**src/rtl/crc_frame_ctrl.sv**
```systemverilog
// crc_frame_ctrl
//   Arbitrates two byte-oriented requesters onto a bit-serial 8-bit CRC
//   engine (seed 0xD8, taps 0x44). For every frame it re-seeds the engine
//   and streams the bytes LSB-first with ACTIVE held without a break. It then
//   gathers the 8 serial CRC bits into CRC_OUT and reports DONE and DONE_ID.
//
// Ports
//   CLK, RST          clock, asynchronous active-low reset
//   REQ[1:0]          per-requester frame request, held for the whole frame
//   LEN               {LEN1, LEN0}, byte count minus 1, sampled at grant
//   DIN               {DIN1, DIN0}, current byte of each requester
//   GNT[1:0]          one-hot grant, held until DONE or the end of the flush
//   ACK[1:0]          the current DIN byte was consumed
//   CRC_RST_N         engine reset, registered
//   CRC_ACTIVE/DATA   serial data into the engine
//   CRC_BIT/VALID     serial CRC out of the engine
//   CRC_OUT           assembled CRC; the first bit received is bit 0
//   DONE, ABORT       one-cycle completion / abandon pulses
//   DONE_ID           requester of the last grant
module crc_frame_ctrl #(
  parameter int LEN_W = 4
) (
  input  logic               CLK,
  input  logic               RST,
  input  logic [1:0]         REQ,
  input  logic [2*LEN_W-1:0] LEN,
  input  logic [15:0]        DIN,
  output logic [1:0]         GNT,
  output logic [1:0]         ACK,
  output logic               CRC_RST_N,
  output logic               CRC_ACTIVE,
  output logic               CRC_DATA,
  input  logic               CRC_BIT,
  input  logic               CRC_VALID,
  output logic [7:0]         CRC_OUT,
  output logic               DONE,
  output logic               DONE_ID,
  output logic               ABORT
);

  typedef enum logic [2:0] {S_IDLE, S_SEED, S_SHIFT, S_COLLECT, S_FLUSH} state_t;

  state_t             state_q, state_d;
  logic               ptr_q, ptr_d;
  logic               gid_q, gid_d;
  logic [1:0]         gnt_q, gnt_d;
  logic [LEN_W-1:0]   len_q, len_d;
  logic [LEN_W-1:0]   byte_q, byte_d;
  logic [2:0]         bit_q, bit_d;
  logic [7:0]         sh_q, sh_d;
  logic [7:0]         col_q, col_d;
  logic [7:0]         crc_q, crc_d;
  logic               done_q, done_d;
  logic               abort_q, abort_d;
  logic               rstn_q, rstn_d;
  logic               skip_q, skip_d;

  logic               gsel;
  logic               req_g;
  logic               last_byte;
  logic [7:0]         cur_din;
  logic [7:0]         col_nx;
  logic               ack_c;

  assign req_g     = REQ[gid_q];
  assign cur_din   = gid_q ? DIN[15:8] : DIN[7:0];
  assign last_byte = (byte_q == len_q);
  assign col_nx    = {CRC_BIT, col_q[7:1]};
  // Pointer's requester first, the other one if the pointer's is idle.
  assign gsel      = REQ[ptr_q] ? ptr_q : ~ptr_q;

  always_comb begin
    state_d = state_q;
    ptr_d   = ptr_q;
    gid_d   = gid_q;
    gnt_d   = gnt_q;
    len_d   = len_q;
    byte_d  = byte_q;
    bit_d   = bit_q;
    sh_d    = sh_q;
    col_d   = col_q;
    crc_d   = crc_q;
    done_d  = 1'b0;
    abort_d = 1'b0;
    rstn_d  = 1'b1;
    skip_d  = skip_q;
    case (state_q)
      S_IDLE: begin
        if (|REQ) begin
          gid_d   = gsel;
          gnt_d   = gsel ? 2'b10 : 2'b01;
          len_d   = gsel ? LEN[2*LEN_W-1:LEN_W] : LEN[LEN_W-1:0];
          rstn_d  = 1'b0;           // engine is held in reset for the SEED cycle
          state_d = S_SEED;
        end
      end
      S_SEED: begin
        bit_d = 3'd0;
        if (!req_g) begin
          // The engine never saw ACTIVE, so it will not produce a readout to drain.
          abort_d = 1'b1;
          skip_d  = 1'b1;
          state_d = S_FLUSH;
        end else begin
          sh_d    = cur_din;
          byte_d  = '0;
          state_d = S_SHIFT;
        end
      end
      S_SHIFT: begin
        if (!req_g) begin
          abort_d = 1'b1;
          skip_d  = 1'b0;
          bit_d   = 3'd0;
          state_d = S_FLUSH;
        end else begin
          sh_d  = {1'b0, sh_q[7:1]};
          bit_d = bit_q + 3'd1;       // wraps to 0 at a byte boundary
          if (bit_q == 3'd7) begin
            if (last_byte) begin
              state_d = S_COLLECT;
            end else begin
              // Reload on the same cycle as bit 7 so ACTIVE never gaps.
              sh_d   = cur_din;
              byte_d = byte_q + LEN_W'(1);
            end
          end
        end
      end
      S_COLLECT: begin
        if (CRC_VALID) begin
          col_d = col_nx;
          bit_d = bit_q + 3'd1;
          if (bit_q == 3'd7) begin
            crc_d   = col_nx;
            done_d  = 1'b1;
            gnt_d   = 2'b00;
            ptr_d   = ~gid_q;
            state_d = S_IDLE;
          end
        end
      end
      S_FLUSH: begin
        if (skip_q || (CRC_VALID && bit_q == 3'd7)) begin
          gnt_d   = 2'b00;
          ptr_d   = ~gid_q;
          skip_d  = 1'b0;
          state_d = S_IDLE;
        end else if (CRC_VALID) begin
          bit_d = bit_q + 3'd1;
        end
      end
      default: state_d = S_IDLE;
    endcase
  end

  always_ff @(posedge CLK or negedge RST) begin
    if (!RST) begin
      state_q <= S_IDLE;
      ptr_q   <= 1'b0;
      gid_q   <= 1'b0;
      gnt_q   <= 2'b00;
      len_q   <= '0;
      byte_q  <= '0;
      bit_q   <= 3'd0;
      sh_q    <= 8'h00;
      col_q   <= 8'h00;
      crc_q   <= 8'h00;
      done_q  <= 1'b0;
      abort_q <= 1'b0;
      rstn_q  <= 1'b1;
      skip_q  <= 1'b0;
    end else begin
      state_q <= state_d;
      ptr_q   <= ptr_d;
      gid_q   <= gid_d;
      gnt_q   <= gnt_d;
      len_q   <= len_d;
      byte_q  <= byte_d;
      bit_q   <= bit_d;
      sh_q    <= sh_d;
      col_q   <= col_d;
      crc_q   <= crc_d;
      done_q  <= done_d;
      abort_q <= abort_d;
      rstn_q  <= rstn_d;
      skip_q  <= skip_d;
    end
  end

  // ACK is withheld once the requester has dropped REQ.
  assign ack_c = req_g && ((state_q == S_SEED) ||
                           (state_q == S_SHIFT && bit_q == 3'd7 && !last_byte));

  assign GNT        = gnt_q;
  assign ACK        = gnt_q & {2{ack_c}};
  assign CRC_RST_N  = rstn_q;
  assign CRC_ACTIVE = (state_q == S_SHIFT);
  assign CRC_DATA   = (state_q == S_SHIFT) & sh_q[0];
  assign CRC_OUT    = crc_q;
  assign DONE       = done_q;
  assign DONE_ID    = gid_q;
  assign ABORT      = abort_q;

endmodule
```
**config.mk**
```make
export PLATFORM = asap7
export DESIGN_NAME = crc_frame_ctrl
export DESIGN_NICKNAME = d
export VERILOG_FILES = /design/src/rtl/crc_frame_ctrl.sv
export SDC_FILE = /design/constraint.sdc
export NUM_CORES = 1
export LEC_CHECK = 0
export BUFFER_PORTS_ARGS = -buffer_cell BUFx2_ASAP7_75t_R
export CAP_MARGIN = 20
export CORE_MARGIN = 1.5
export CORE_UTILIZATION = 40
export CORNER = TC
export DETAILED_ROUTE_END_ITERATION = 7
export PLACE_DENSITY = 0.58
export SYNTH_ARGS = -nofsm -noshare
export SYNTH_HDL_FRONTEND = slang
export SYNTH_SLANG_ARGS = --single-unit
```
**constraint.sdc**
```tcl
# times in ps, capacitances in fF
create_clock -name CLK -period 440 [get_ports CLK]
set_clock_uncertainty 15 [all_clocks]
set_input_delay 22 -clock CLK [delete_from_list [all_inputs] [get_ports CLK]]
set_output_delay 22 -clock CLK [all_outputs]
set_load 1 [all_outputs]
```
# == Word-level counts from Yosys, hierarchy flattened ==
# Index checks and enable logic that the tools add are counted.
# totals
inputBits,30
wordCells,117
reg_bits,46
output_inout_bits,18
# classes
n_mux,51
reduce_logical,25
n_addsub,2
bitwise_logic,4
n_eq_ne,19
n_lt_le_gt_ge,2
# op_table
cell,n
$mux W8,5
$mux W3,11
$mux W4,5
$mux W1,18
$ne A2 B2 Y1 const B,9
$pmux W8 S2,1
$pmux W3 S5,1
$pmux W3 S4,1
$mux W2,5
$reduce_and A5 Y1,2
$pmux W4 S2,1
$reduce_and A4 Y1,2
$eq A3 B2 Y1 const B,2
$eq A3 B3 Y1 const B,2
$ne A3 B2 Y1 const B,2
$pmux W2 S3,1
$reduce_and A2 Y1,3
$reduce_and A3 Y1,2
$reduce_and A6 Y1,1
$reduce_bool A3 Y1,2
$add A4 B1 Y4 const B,1
$eq A4 B4 Y1,1
$logic_and A1 B1 Y1,4
$lt A1 B2 Y1 const B,2
other kinds (14),19

# == Depth between registers and ports, before layout ==
# Gate-level depths: netlist of run 1.
# depth
depth_word,6
depth_mapped,8
ltp_nobuf,6

# == Worst setup path before layout of run 1 ==
# No wires, ideal clock.
# synth_path
path_kind,reg-to-reg
startpoint,reg byte_q[0]
endpoint,reg sh_q[3]
setup_ps,28.5
path_stages_with_launch,7
synth_period_minus_slack_ps,300.3
path_buffers,1
required_time_ps,396.5
arrival_ps,256.8
slack_ps,139.7
path_cell_list,DFFASRHQNx1 > XOR2x2 > OR4x1 > AO21x2 > BUFx6f > OA211x2 > OAI22x1
# synth_via
elab_chain_len,5
# synth_rtl
element,line_no,source
from (decl),48,"logic [LEN_W-1:0] byte_q, byte_d;"
from (signal assigned),179,byte_q <= byte_d;
$eq A4 B4 Y1,67,assign last_byte = (byte_q == len_q);
$mux W8,120,if (last_byte) begin
$mux W8,119,if (bit_q == 3'd7) begin
$mux W8,111,if (!req_g) begin
$pmux W8 S2,87,case (state_q)
to (signal assigned),166,sh_q <= 8'h00;
to (signal assigned),181,sh_q <= sh_d;
to (decl),50,"logic [7:0] sh_q, sh_d;"
# No other way between the ends. The select of a mux whose other input is x is not followed.
# A chain may end at the register's enable or synchronous reset.

# == Final worst setup path of run 1 ==
# layout_path
startpoint,reg state_q[0]
endpoint,out ACK[0]
# layout_via
elab_chain_len,6
elab_cells_between_ends,7
classes_between,eq/ne: 2; bitwise: 1; reduce/logical: 4
# layout_rtl
element,line_no,source
from (decl),43,"state_t state_q, state_d;"
from (signal assigned),174,state_q <= state_d;
$eq A3 B2 Y1,193,(state_q == S_SHIFT && bit_q == 3'd7 && !last_byte));
$logic_and A1 B1 Y1 (2 in series),193,
$logic_or A1 B1 Y1 (*),192,assign ack_c = req_g && ((state_q == S_SEED) ||
$logic_and A1 B1 Y1 (*),192,
$and A2 B2 Y2 (*),196,assign ACK = gnt_q & {2{ack_c}};
to (decl),29,"output logic [1:0] ACK,"
# Every way passes the cells marked *; elsewhere a longest branch is shown, timed or not.

==> results of run 1 <==
power by group:
part	switching (mW)	leakage, nW	internal (mW)	total [mW]
sequential	0.0561	7.60	0.173	0.229
clock	0.0447	0.713	0.0162	0.0609
combinational	0.161	24.2	0.178	0.339
total	0.262	32.5	0.367	0.629
synthesized netlist by cell type (2+ instances only):
library cell and instances:
BUFx6f_ASAP7_75t_R 3, AND2x2_ASAP7_75t_R 7, OA21x2_ASAP7_75t_R 20, NOR3x1_ASAP7_75t_R 2, INVx1_ASAP7_75t_R 33, AO21x1_ASAP7_75t_R 18
OR2x2_ASAP7_75t_R 4, AOI21x1_ASAP7_75t_R 9, XOR2x2_ASAP7_75t_R 5, AND4x1_ASAP7_75t_R 2, AOI211x1_ASAP7_75t_R 2, DFFASRHQNx1_ASAP7_75t_R 45
OR4x1_ASAP7_75t_R 3, NAND2x1_ASAP7_75t_R 30, OAI22x1_ASAP7_75t_R 13, NOR2x1_ASAP7_75t_R 6, OR3x1_ASAP7_75t_R 6, OAI21x1_ASAP7_75t_R 6
AND5x1_ASAP7_75t_R 2, BUFx3_ASAP7_75t_R 5, AND3x1_ASAP7_75t_R 16, BUFx2_ASAP7_75t_R 7, OA211x2_ASAP7_75t_R 12
critical path: cells and delay by family, from the launching register on:
kind          cells  cell delay, ps
simple gates      2             121
flops             1             105
xor+xnor          1              54
buf+inv           1              20
cells by family after synthesis:
family / Yosys count / synth area share [%]
xor gates and xnor gates: 5 / 2.119
and+or+nand+nor: 79 / 19.18
AOI/OAI and AO/OA: 84 / 25.69
other: 1 / 0.1156
buffers and inverters: 50 / 7.820
DFF: 45 / 45.07
stage by stage:
| stage | util [%] | cells | worst slack (ps) | instance area [sq um] |
|---|---|---|---|---|
| final | 53.22 | 471 | 43.21 | 48.61 |
| after global routing | 53.22 | 471 | 28.07 | 48.61 |
| after CTS | 53.14 | 470 | 43.47 | 48.54 |
| after detailed placement | 48.11 | 411 | 94.24 | 43.94 |
| after global placement | 48.11 | 411 | 97.49 | 43.94 |
| after floorplan | - | 308 | 139.7 | 39.77 |
layout make-up:
cell class	instances	area (sq um)
Multi-Input combinational cell	168	17.79
Timing Repair Buffer	100	7.305
Clock inverter	3	0.5103
Tie cell	45	1.968
Clock buffer	5	0.3645
Inverter	35	1.575
Fill cell	531	42.73
Tap cell	70	2.041
Sequential cell	45	17.06
how the worst max path moves through the flow:
stage	endpoint	slack, ps	cells after the start
6_report	ACK[0]	43	4
5_1_grt	ACK[0]	28	4
4_1_cts	ACK[0]	43	4
3_5_place_dp	bit_q[2]	94	6
3_3_place_gp	bit_q[2]	97	6
2_1_floorplan	sh_q[3]	140	6
sequential cells by signal, summed over array words and instances (netlist names):
| signal | cells |
|---|---|
| sh_q | 8 |
| DONE | 1 |
| CRC_RST_N | 1 |
| bit_q | 3 |
| len_q | 4 |
| DONE_ID | 1 |
| byte_q | 4 |
| ABORT | 1 |
| CRC_OUT | 8 |
| GNT | 2 |
| ptr_q | 1 |
| col_q | 7 |
| state_q | 3 |
| skip_q | 1 |
routing by layer:
layer  vias up  track usage (%)
M2        1548            13.88
M3         124            11.12
M5           0            1.325
M4          25            2.285
M1        1122                -
M6           0                0
M7           -                0
==> metrics.txt, run 1 <==
# TYPE chip_impl_metric gauge
chip_impl_metric{name="finalHoldViolations",unit=""} 0
chip_impl_metric{name="floorplan.die.width",unit="um"} 12.73
chip_impl_metric{name="drtAntennaViolNets",unit=""} 0
chip_impl_metric{name="yosysWarnings",unit=""} 1
chip_impl_info{name="regToRegEndpoint",value="sh_q[4]"} 1
chip_impl_metric{name="die-height",unit="um"} 12.73
chip_impl_metric{name="dr_drc_count",unit=""} 0
chip_impl_info{name="critPathLaunch",value="state_q[0]"} 1
chip_impl_metric{name="routed_via_density",unit=""} 5.985
chip_impl_metric{name="synth.lib_cells_used.distinct",unit=""} 31
chip_impl_metric{name="min_period_over_period",unit="%"} 90.18
chip_impl_metric{name="crit_path_max_fanout",unit=""} 14
chip_impl_metric{name="seq_area_frac_synth",unit="%"} 45.07
chip_impl_info{name="synthTopCellsByArea",value="DFFASRHQNx1_ASAP7_75t_R, NAND2x1_ASAP7_75t_R, OA21x2_ASAP7_75t_R"} 1
chip_impl_metric{name="drive_gt1_share",unit="%"} 40.40
chip_impl_info{name="min_from",value="REQ[1]"} 1
chip_impl_metric{name="mappedNetlistArea",unit="sq um"} 37.85
chip_impl_info{name="uppermost_layer_routed",value="M5"} 1
chip_impl_metric{name="grt_max_degree",unit=""} 46
chip_impl_metric{name="number_of_sinks_driven_by_the_clock_tree",unit=""} 45
chip_impl_metric{name="placement_rows",unit=""} 35
chip_impl_info{name="cts_tree",value="done"} 1
chip_impl_metric{name="area_enclosed_by_the_die_boundary",unit="sq um"} 162.0
chip_impl_metric{name="route.m3.wl",unit="um"} 351
chip_impl_metric{name="cp_data_required_time",unit="ps"} 403
chip_impl_metric{name="fin_nets",unit=""} 430
chip_impl_metric{name="whs_path_depth",unit=""} 5
chip_impl_metric{name="first_global_vias",unit=""} 2683
chip_impl_info{name="root_buffer",value="BUFx2_ASAP7_75t_R"} 1
chip_impl_metric{name="worstMarginPinSlew",unit="ps"} 200.1
chip_impl_metric{name="detail_route.first_pass.iterations",unit=""} 3
chip_impl_metric{name="dp.final_hpwl",unit="um"} 551.5
chip_impl_metric{name="dr_total_vias",unit=""} 2819
chip_impl_metric{name="total_power",unit="mW"} 0.6288
chip_impl_info{name="layout.cells.most_common",value="BUFx2_ASAP7_75t_R"} 1
chip_impl_metric{name="gp_congestion",unit=""} 0.5341
chip_impl_metric{name="power.density_cell_area",unit="nW/um^2"} 12940
chip_impl_metric{name="i_o_pins",unit=""} 48
chip_impl_info{name="crit_path_cell_trace",value="XOR2x2, AND3x1, AND3x1, BUFx2"} 1
chip_impl_metric{name="htreeDepth",unit=""} 2
chip_impl_metric{name="dr.first_iter.drc_count",unit=""} 65
chip_impl_metric{name="antenna-diode-count",unit=""} 0
chip_impl_metric{name="ctsLongestPathBuffers",unit=""} 2
chip_impl_metric{name="cells_after_synth",unit=""} 264
chip_impl_info{name="layout_common_cells",value="BUFx2_ASAP7_75t_R, DFFASRHQNx1_ASAP7_75t_R, TIEHIx1_ASAP7_75t_R"} 1
chip_impl_metric{name="floorplan.core_area",unit="sq um"} 91.34
chip_impl_metric{name="routedLengthm2",unit="um"} 328
chip_impl_info{name="synth-main-ff-cell",value="DFFASRHQNx1_ASAP7_75t_R"} 1
chip_impl_metric{name="totalWireLength",unit="um"} 766
chip_impl_metric{name="postSynth.asyncResetShare",unit="%"} 100.0
chip_impl_metric{name="drv.max_cap_violation_count",unit=""} 0
chip_impl_info{name="worstHoldPathType",value="primary input to flop"} 1
chip_impl_info{name="endpoint_kind",value="primary output"} 1
chip_impl_info{name="timing.setup.critical_path_class",value="flop to primary output"} 1
chip_impl_metric{name="groute.usage.overall",unit="%"} 5.846
chip_impl_metric{name="cts_setup_buffers",unit=""} 0
chip_impl_info{name="critical_path.most_common_cell",value="AND3x1_ASAP7_75t_R"} 1
chip_impl_metric{name="grt_first_pass_wirelength",unit="um"} 1278
chip_impl_metric{name="period_minus_ws_final",unit="ps"} 396.8
chip_impl_metric{name="starting_density_of_the_core",unit="%"} 41.44
chip_impl_metric{name="setup-violations-final",unit=""} 0
chip_impl_metric{name="reg2regPathDepth",unit=""} 7
chip_impl_info{name="synth_top_cell_by_area",value="DFFASRHQNx1_ASAP7_75t_R"} 1
chip_impl_info{name="worst_setup_path_start_kind",value="flop"} 1
chip_impl_metric{name="avgRoutedWirePerCell",unit="um"} 1.626
chip_impl_metric{name="clkSlewWorstSetupHoldPaths",unit="ps"} 45
chip_impl_metric{name="hold_ws",unit="ps"} 4.099
chip_impl_metric{name="cts_resized",unit=""} 0
chip_impl_metric{name="area_grow_syn2layout",unit="%"} 28.43
chip_impl_metric{name="cts-hold-fix-buffers",unit=""} 51
chip_impl_metric{name="largest_stage_delay_on_the_critical_path",unit="ps"} 105
chip_impl_metric{name="fmax",unit="MHz"} 2520
chip_impl_info{name="grt_setup_unrepaired",value="false"} 1
chip_impl_metric{name="tns",unit="ps"} 0
chip_impl_metric{name="slew_viol_final",unit=""} 0
chip_impl_metric{name="m4_length",unit="um"} 63
chip_impl_metric{name="syn-mean-instance-area",unit="sq um"} 0.1434
chip_impl_metric{name="synth_seq_cells",unit=""} 45
chip_impl_metric{name="insertion_delay",unit="ps"} 59
chip_impl_metric{name="tritoncts_buffers",unit=""} 5
chip_impl_info{name="slowest_stage_cell_on_the_critical_path",value="DFFASRHQNx1_ASAP7_75t_R"} 1
chip_impl_metric{name="critical_path_arrival",unit="ps"} 360
chip_impl_metric{name="globalRoute.totalOverflow",unit=""} 0
chip_impl_info{name="status",value="completed"} 1
chip_impl_metric{name="netlist.area_leader.share",unit="%"} 45.07
chip_impl_metric{name="count_of_port_buffers_added_during_placement",unit=""} 47
chip_impl_info{name="worstHoldEndpoint",value="state_q[1]"} 1
chip_impl_metric{name="worst_slew_margin_rel",unit="%"} 37.47
chip_impl_metric{name="power.static_leakage",unit="nW"} 32.50
chip_impl_metric{name="power.ir.vdd_worst",unit="uV"} 2972
chip_impl_metric{name="reg2reg_slack",unit="ps"} 53
chip_impl_info{name="worst_r2r_startpoint",value="state_q[2]"} 1
Note: power is estimated with default switching activity, not from simulation.
==> inputs of run 2 (changes only) <==
--- a/config.mk
+++ b/config.mk
@@ -11,7 +11,6 @@
 export CORE_UTILIZATION = 40
 export CORNER = TC
 export DETAILED_ROUTE_END_ITERATION = 7
-export PLACE_DENSITY = 0.58
 export SYNTH_ARGS = -nofsm -noshare
 export SYNTH_HDL_FRONTEND = slang
 export SYNTH_SLANG_ARGS = --single-unit
==> run 2 against run 1 <==
  * Register-to-register slack worse by 2 ps
  * Clock power down 4.6%
  * Sequential power about the same
  * Highest routed layer unchanged
  * Power down 0.33%
  * Non-clock buffer count unchanged
  * Clock-buffer cell count unchanged
  * Final area down 0.51%
  * Combinational power about the same
  * Routed wire length down 1.0%
  * Critical path depth up 1
  * Final cell count unchanged
  * Hold slack worse by 1.5 ps
==> metrics.txt, run 2 (same netlist as run 1, synthesis figures left out) <==
# TYPE chip_impl_metric gauge
chip_impl_metric{name="routed_via_density",unit=""} 6.081
chip_impl_metric{name="power.static_leakage",unit="nW"} 32.44
chip_impl_metric{name="tritoncts_buffers",unit=""} 5
chip_impl_metric{name="period_minus_ws_final",unit="ps"} 395.4
chip_impl_info{name="crit_path_cell_trace",value="INVx1, OR3x1, AO21x2, AND3x1, BUFx2"} 1
chip_impl_info{name="endpoint_kind",value="primary output"} 1
chip_impl_metric{name="first_global_vias",unit=""} 2738
chip_impl_metric{name="min_period_over_period",unit="%"} 89.87
chip_impl_metric{name="power.density_cell_area",unit="nW/um^2"} 12960
chip_impl_info{name="slowest_stage_cell_on_the_critical_path",value="DFFASRHQNx1_ASAP7_75t_R"} 1
chip_impl_metric{name="route.m3.wl",unit="um"} 360
chip_impl_metric{name="worstMarginPinSlew",unit="ps"} 201.6
chip_impl_metric{name="dp.final_hpwl",unit="um"} 547.6
chip_impl_metric{name="multi_input_comb_area",unit="sq um"} 17.79
chip_impl_metric{name="htreeDepth",unit=""} 2
chip_impl_metric{name="cts_resized",unit=""} 0
chip_impl_metric{name="cp_data_required_time",unit="ps"} 403
chip_impl_metric{name="ctsLongestPathBuffers",unit=""} 2
chip_impl_metric{name="num-fill-cells",unit=""} 518
chip_impl_metric{name="dr.first_iter.drc_count",unit=""} 60
chip_impl_metric{name="grt_max_degree",unit=""} 46
chip_impl_metric{name="dr_total_vias",unit=""} 2864
chip_impl_metric{name="cts_setup_buffers",unit=""} 0
chip_impl_metric{name="m4_length",unit="um"} 62
chip_impl_metric{name="crit_path_max_fanout",unit=""} 14
chip_impl_metric{name="insertion_delay",unit="ps"} 57
chip_impl_metric{name="total_power",unit="mW"} 0.6267
chip_impl_metric{name="fin_nets",unit=""} 430
chip_impl_info{name="timing.setup.critical_path_class",value="flop to primary output"} 1
chip_impl_metric{name="area_enclosed_by_the_die_boundary",unit="sq um"} 162.0
chip_impl_metric{name="finalHoldViolations",unit=""} 0
chip_impl_metric{name="count_of_port_buffers_added_during_placement",unit=""} 47
chip_impl_info{name="worstHoldPathType",value="primary input to flop"} 1
chip_impl_metric{name="i_o_pins",unit=""} 48
chip_impl_metric{name="die-height",unit="um"} 12.73
chip_impl_info{name="root_buffer",value="BUFx2_ASAP7_75t_R"} 1
chip_impl_metric{name="clkSlewWorstSetupHoldPaths",unit="ps"} 45
chip_impl_metric{name="slew_viol_final",unit=""} 0
chip_impl_metric{name="globalRoute.totalOverflow",unit=""} 0
chip_impl_info{name="layout_common_cells",value="BUFx2_ASAP7_75t_R, DFFASRHQNx1_ASAP7_75t_R, TIEHIx1_ASAP7_75t_R"} 1
chip_impl_info{name="status",value="completed"} 1
chip_impl_metric{name="drv.max_cap_violation_count",unit=""} 0
chip_impl_metric{name="setup-violations-final",unit=""} 0
chip_impl_metric{name="drive_gt1_share",unit="%"} 40.40
chip_impl_metric{name="detail_route.first_pass.iterations",unit=""} 3
chip_impl_metric{name="area_grow_syn2layout",unit="%"} 27.77
chip_impl_info{name="grt_setup_unrepaired",value="false"} 1
chip_impl_metric{name="grt_first_pass_wirelength",unit="um"} 1280
chip_impl_metric{name="fmax",unit="MHz"} 2529
chip_impl_metric{name="power.ir.vdd_worst",unit="uV"} 3174
chip_impl_metric{name="avgRoutedWirePerCell",unit="um"} 1.609
chip_impl_info{name="worst_setup_path_start_kind",value="flop"} 1
chip_impl_metric{name="routedLengthm2",unit="um"} 309
chip_impl_metric{name="layout.area.seq",unit="sq um"} 17.06
chip_impl_metric{name="starting_density_of_the_core",unit="%"} 41.44
chip_impl_metric{name="critical_path_arrival",unit="ps"} 358
chip_impl_metric{name="worst_slew_margin_rel",unit="%"} 37.00
chip_impl_metric{name="dr_drc_count",unit=""} 0
chip_impl_metric{name="totalWireLength",unit="um"} 758
chip_impl_metric{name="floorplan.core_area",unit="sq um"} 91.34
chip_impl_info{name="cts_tree",value="done"} 1
chip_impl_metric{name="floorplan.die.width",unit="um"} 12.73
chip_impl_metric{name="gp_congestion",unit=""} 0.5359
chip_impl_info{name="layout.cells.most_common",value="BUFx2_ASAP7_75t_R"} 1
chip_impl_metric{name="tns",unit="ps"} 0
chip_impl_metric{name="placement_rows",unit=""} 35
chip_impl_metric{name="antenna-diode-count",unit=""} 0
chip_impl_metric{name="drtAntennaViolNets",unit=""} 0
chip_impl_metric{name="number_of_sinks_driven_by_the_clock_tree",unit=""} 45
chip_impl_metric{name="largest_stage_delay_on_the_critical_path",unit="ps"} 100
chip_impl_metric{name="postLayoutCoreUtil",unit="%"} 52.94
chip_impl_metric{name="groute.usage.overall",unit="%"} 5.882
-- run 2: per-layer routing --
layer	vias to the layer above	track usage [%]	share of wire, %
M1	1122	-	-
M2	1586	13.62	41
M3	126	11.56	47
M4	30	1.896	8.2
M5	0	1.650	3.4
M6	0	0	0
M7	-	0	0
-- run 2: worst max-delay path: cells and delay by family (launching register included) --
kind | cells | cell delay [ps]
flops | 1 | 100
buf+inv | 2 | 58
simple gates | 2 | 86
compound gates | 1 | 54
-- run 2: what timing repair did --
item,CTS,global route
endpoints found under the setup margin,0,0
endpoints found under the hold margin,64,1
hold buffers,51,1
-- run 2: layout make-up --
cell class	count	share of cell area (%)
clock inverters	3	0.5427
flip-flops and latches	45	35.27
multi-input cells	168	36.78
well taps	70	4.221
clock buffers	5	0.7537
tie cells	45	4.070
repair buffers	100	15.10
inverters	35	3.256
-- run 2: worst paths after layout --
| path | start | endpoint | slack (ps) | cells after the start |
|---|---|---|---|---|
| setup / recovery | state_q[2] | ACK[1] | 45 | 5 |
| hold / removal | REQ[1] | state_q[1] | 3 | 5 |
| setup reg to reg | state_q[2] | sh_q[6] | 50 | 7 |
| hold reg to reg | GNT[1] | GNT[1] | 41 | 1 |
| max in group asynchronous | RST | CRC_RST_N | 318 | 3 |
| min in group asynchronous | RST | state_q[2] | 12 | 3 |
-- run 2: stage by stage --
| step | hold slack, ps | worst slack, ps | cells | cell area (sq um) |
|---|---|---|---|---|
| 6_report | 2.648 | 44.58 | 471 | 48.36 |
| 5_1_grt | 1.546 | 27.90 | 471 | 48.36 |
| 4_1_cts | 0.5743 | 45.04 | 470 | 48.29 |
| 3_5_place_dp | 33.80 | 95.83 | 411 | 43.94 |
| 3_3_place_gp | 33.75 | 103.6 | 411 | 43.94 |
| 2_1_floorplan | -19.67 | 139.7 | 308 | 39.77 |
-- run 2: power by group --
part	leakage, nW	switching (mW)	internal (mW)
logic	24.2	0.160	0.177
registers	7.60	0.0577	0.173
clock network	0.648	0.0428	0.0153
==> inputs of run 3 (changes only) <==
--- a/config.mk
+++ b/config.mk
@@ -8,7 +8,7 @@
 export BUFFER_PORTS_ARGS = -buffer_cell BUFx2_ASAP7_75t_R
 export CAP_MARGIN = 20
 export CORE_MARGIN = 1.5
-export CORE_UTILIZATION = 40
+export CORE_UTILIZATION = 35
 export CORNER = TC
 export DETAILED_ROUTE_END_ITERATION = 7
 export SYNTH_ARGS = -nofsm -noshare
==> run 3 against run 2 <==
  * Power down 1.8%
  * Fmax up 1.8%
  * Flip-flop and latch count unchanged
  * Largest cell class unchanged
  * Sequential power about the same
  * Setup slack better by 7.0 ps
  * Non-clock buffer count down 6
  * Via count down 0.66%
  * Global-route usage down 0.90 points
  * Core utilization down 7.7 points
  * Hold slack worse by 0.65 ps
  * Critical path depth down 1
==> metrics.txt, run 3 (same netlist as run 1, synthesis figures left out) <==
# TYPE chip_impl_metric gauge
chip_impl_metric{name="power.ir.vdd_worst",unit="uV"} 4438
chip_impl_metric{name="clkSlewWorstSetupHoldPaths",unit="ps"} 43
chip_impl_info{name="cts_tree",value="done"} 1
chip_impl_metric{name="route.m3.wl",unit="um"} 348
chip_impl_metric{name="m4_length",unit="um"} 58
chip_impl_metric{name="antenna-diode-count",unit=""} 0
chip_impl_metric{name="tns",unit="ps"} 0
chip_impl_metric{name="crit_path_max_fanout",unit=""} 12
chip_impl_metric{name="dr_drc_count",unit=""} 0
chip_impl_metric{name="ctsLongestPathBuffers",unit=""} 2
chip_impl_info{name="worst_setup_path_start_kind",value="flop"} 1
chip_impl_metric{name="floorplan.core_area",unit="sq um"} 106.4
chip_impl_info{name="critical_path.most_common_cell",value="AND3x1_ASAP7_75t_R"} 1
chip_impl_info{name="grt_setup_unrepaired",value="false"} 1
chip_impl_metric{name="power.density_cell_area",unit="nW/um^2"} 12770
chip_impl_metric{name="count_of_port_buffers_added_during_placement",unit=""} 47
chip_impl_metric{name="routedLengthm2",unit="um"} 304
chip_impl_metric{name="p_sw_share",unit="%"} 40.90
chip_impl_metric{name="floorplan.die.width",unit="um"} 13.40
chip_impl_metric{name="area_enclosed_by_the_die_boundary",unit="sq um"} 179.5
chip_impl_metric{name="power.net_switching",unit="mW"} 0.2517
chip_impl_metric{name="worst_slew_margin_rel",unit="%"} 51.94
chip_impl_metric{name="reg2regPathDepth",unit=""} 7
chip_impl_info{name="worst_path_dominant_cell_family",value="simple AND/OR/NAND/NOR gates"} 1
chip_impl_metric{name="period_minus_ws_final",unit="ps"} 388.4
chip_impl_metric{name="globalRoute.totalOverflow",unit=""} 0
chip_impl_metric{name="grt_max_degree",unit=""} 25
chip_impl_metric{name="power.share.clock",unit="%"} 9.8
chip_impl_metric{name="worstMarginPinSlew",unit="ps"} 153.8
chip_impl_metric{name="grt_first_pass_wirelength",unit="um"} 1172
chip_impl_info{name="layout.cells.most_common",value="BUFx2_ASAP7_75t_R"} 1
chip_impl_metric{name="routed_via_density",unit=""} 6.040
chip_impl_metric{name="totalWireLength",unit="um"} 739
chip_impl_metric{name="drv.max_cap_violation_count",unit=""} 0
chip_impl_metric{name="drive_gt1_share",unit="%"} 39.49
chip_impl_info{name="status",value="completed"} 1
chip_impl_metric{name="starting_density_of_the_core",unit="%"} 35.58
chip_impl_info{name="layout_common_cells",value="BUFx2_ASAP7_75t_R, DFFASRHQNx1_ASAP7_75t_R, TIEHIx1_ASAP7_75t_R"} 1
chip_impl_metric{name="avgRoutedWirePerCell",unit="um"} 1.569
chip_impl_metric{name="largest_stage_delay_on_the_critical_path",unit="ps"} 103
chip_impl_metric{name="i_o_pins",unit=""} 48
chip_impl_metric{name="p_int",unit="mW"} 0.3636
chip_impl_metric{name="dp_slack",unit="ps"} 99.19
chip_impl_metric{name="worst_slack",unit="ps"} 51.62
chip_impl_metric{name="cp_data_required_time",unit="ps"} 403
chip_impl_info{name="worstHoldPathType",value="primary input to flop"} 1
chip_impl_metric{name="dr_total_vias",unit=""} 2845
chip_impl_metric{name="fmax",unit="MHz"} 2575
chip_impl_info{name="uppermost_layer_routed",value="M5"} 1
chip_impl_metric{name="groute.usage.overall",unit="%"} 4.983
chip_impl_metric{name="dr.first_iter.drc_count",unit=""} 66
chip_impl_metric{name="number_of_sinks_driven_by_the_clock_tree",unit=""} 45
chip_impl_metric{name="min_period_over_period",unit="%"} 88.27
chip_impl_metric{name="whs_path_depth",unit=""} 4
chip_impl_metric{name="first_global_vias",unit=""} 2546
chip_impl_metric{name="tritoncts_buffers",unit=""} 5
chip_impl_metric{name="p_comb_share",unit="%"} 52.9
chip_impl_metric{name="postLayoutCoreUtil",unit="%"} 45.29
chip_impl_metric{name="htreeDepth",unit=""} 2
chip_impl_metric{name="drtAntennaViolNets",unit=""} 0
chip_impl_info{name="timing.setup.critical_path_class",value="flop to primary output"} 1
chip_impl_metric{name="insertion_delay",unit="ps"} 57
chip_impl_metric{name="area_grow_syn2layout",unit="%"} 27.27
chip_impl_metric{name="finalHoldViolations",unit=""} 0
chip_impl_info{name="slowest_stage_cell_on_the_critical_path",value="DFFASRHQNx1_ASAP7_75t_R"} 1
chip_impl_metric{name="num-fill-cells",unit=""} 586
chip_impl_info{name="crit_path_cell_trace",value="XOR2x2, AND3x1, AND3x1, BUFx2"} 1
chip_impl_metric{name="gp_congestion",unit=""} 0.5063
chip_impl_info{name="root_buffer",value="BUFx2_ASAP7_75t_R"} 1
chip_impl_metric{name="sequentialPowerShare",unit="%"} 37.3
chip_impl_metric{name="fin_nets",unit=""} 424
chip_impl_metric{name="power.static_leakage",unit="nW"} 32.12
chip_impl_metric{name="slew_viol_final",unit=""} 0
chip_impl_metric{name="detail_route.first_pass.iterations",unit=""} 2
chip_impl_metric{name="dp.final_hpwl",unit="um"} 539
chip_impl_metric{name="critical_path_arrival",unit="ps"} 351
chip_impl_metric{name="placement_rows",unit=""} 38
chip_impl_metric{name="cp.buffers_inverters",unit=""} 1
chip_impl_metric{name="setup-violations-final",unit=""} 0
chip_impl_metric{name="die-height",unit="um"} 13.40
chip_impl_metric{name="cp_num_cells",unit=""} 4
chip_impl_metric{name="total_power",unit="mW"} 0.6153
chip_impl_info{name="endpoint_kind",value="primary output"} 1
==> run 3: cell count changes in the layout (fill, tap and decap cells not counted) <==
cell,before,now
BUFx2_ASAP7_75t_R,104,98
BUFx3_ASAP7_75t_R,1,2
BUFx8_ASAP7_75t_R,0,1
INVx3_ASAP7_75t_R,3,2
INVx6_ASAP7_75t_R,1,0
==> run 3: worst paths after layout <==
path / end / slack (ps) / startpoint
worst max-delay path: ACK[1] / 52 / state_q[0]
worst min-delay path: ABORT / 2 / REQ[1]
worst max register to register: sh_q[5] / 55 / state_q[2]
worst min register to register: sh_q[6] / 40 / sh_q[6]
max in group asynchronous: CRC_RST_N / 327 / RST
min in group asynchronous: col_q[4] / 11 / RST
==> run 3: routing by layer <==
layer	vias to the layer above	GRT usage [%]
M1	1110	-
M2	1557	11.24
M3	142	9.617
M4	36	1.987
M5	0	1.520
M6	0	0
M7	-	0
==> run 3: stage by stage <==
stage,hold slack [ps],cells,instance area [sq um]
after floorplan,-19.67,308,39.77
after global placement,30.11,418,44.21
after detailed placement,29.92,418,44.21
after CTS,0.03000,467,47.88
after global routing,0.1361,471,48.17
final,1.996,471,48.17
==> run 3: area by class of cell <==
class                   count  area (sq um)  area share, %
clock inverters             1       0.07290         0.1513
inverters                  35         1.575          3.269
well taps                  76         2.216          4.600
tie cells                  45         1.968          4.086
multi-input cells         168         17.79          36.92
clock buffers               7        0.6124          1.271
repair buffers             94         6.882          14.29
flip-flops and latches     45         17.06          35.41
==> run 3: repair_timing <==
item / CTS / global route
endpoints found under the hold margin: 44 / 4
setup endpoints to repair: 0 / 0
gates resized for setup: 0 / 0
hold buffers: 41 / 4
setup buffers: 0 / 0
==> run 3: power by group through the flow <==
stage,clock network (mW),logic [mW],registers [mW]
final,0.0606,0.325,0.230
after detailed placement,0,0.297,0.234
after CTS,0.0619,0.325,0.230
after floorplan,0,0.291,0.212
after global routing,0.0653,0.342,0.234
after global placement,0,0.295,0.234
==> run 3: worst register-to-register path, stage delays in order (launching register included) <==
cell	delay, ps
DFFASRHQNx1_ASAP7_75t_R	98
INVx1_ASAP7_75t_R	38
OR3x1_ASAP7_75t_R	59
AO21x2_ASAP7_75t_R	54
OA211x2_ASAP7_75t_R	48
BUFx2_ASAP7_75t_R	21
OAI22x1_ASAP7_75t_R	13
BUFx2_ASAP7_75t_R	24
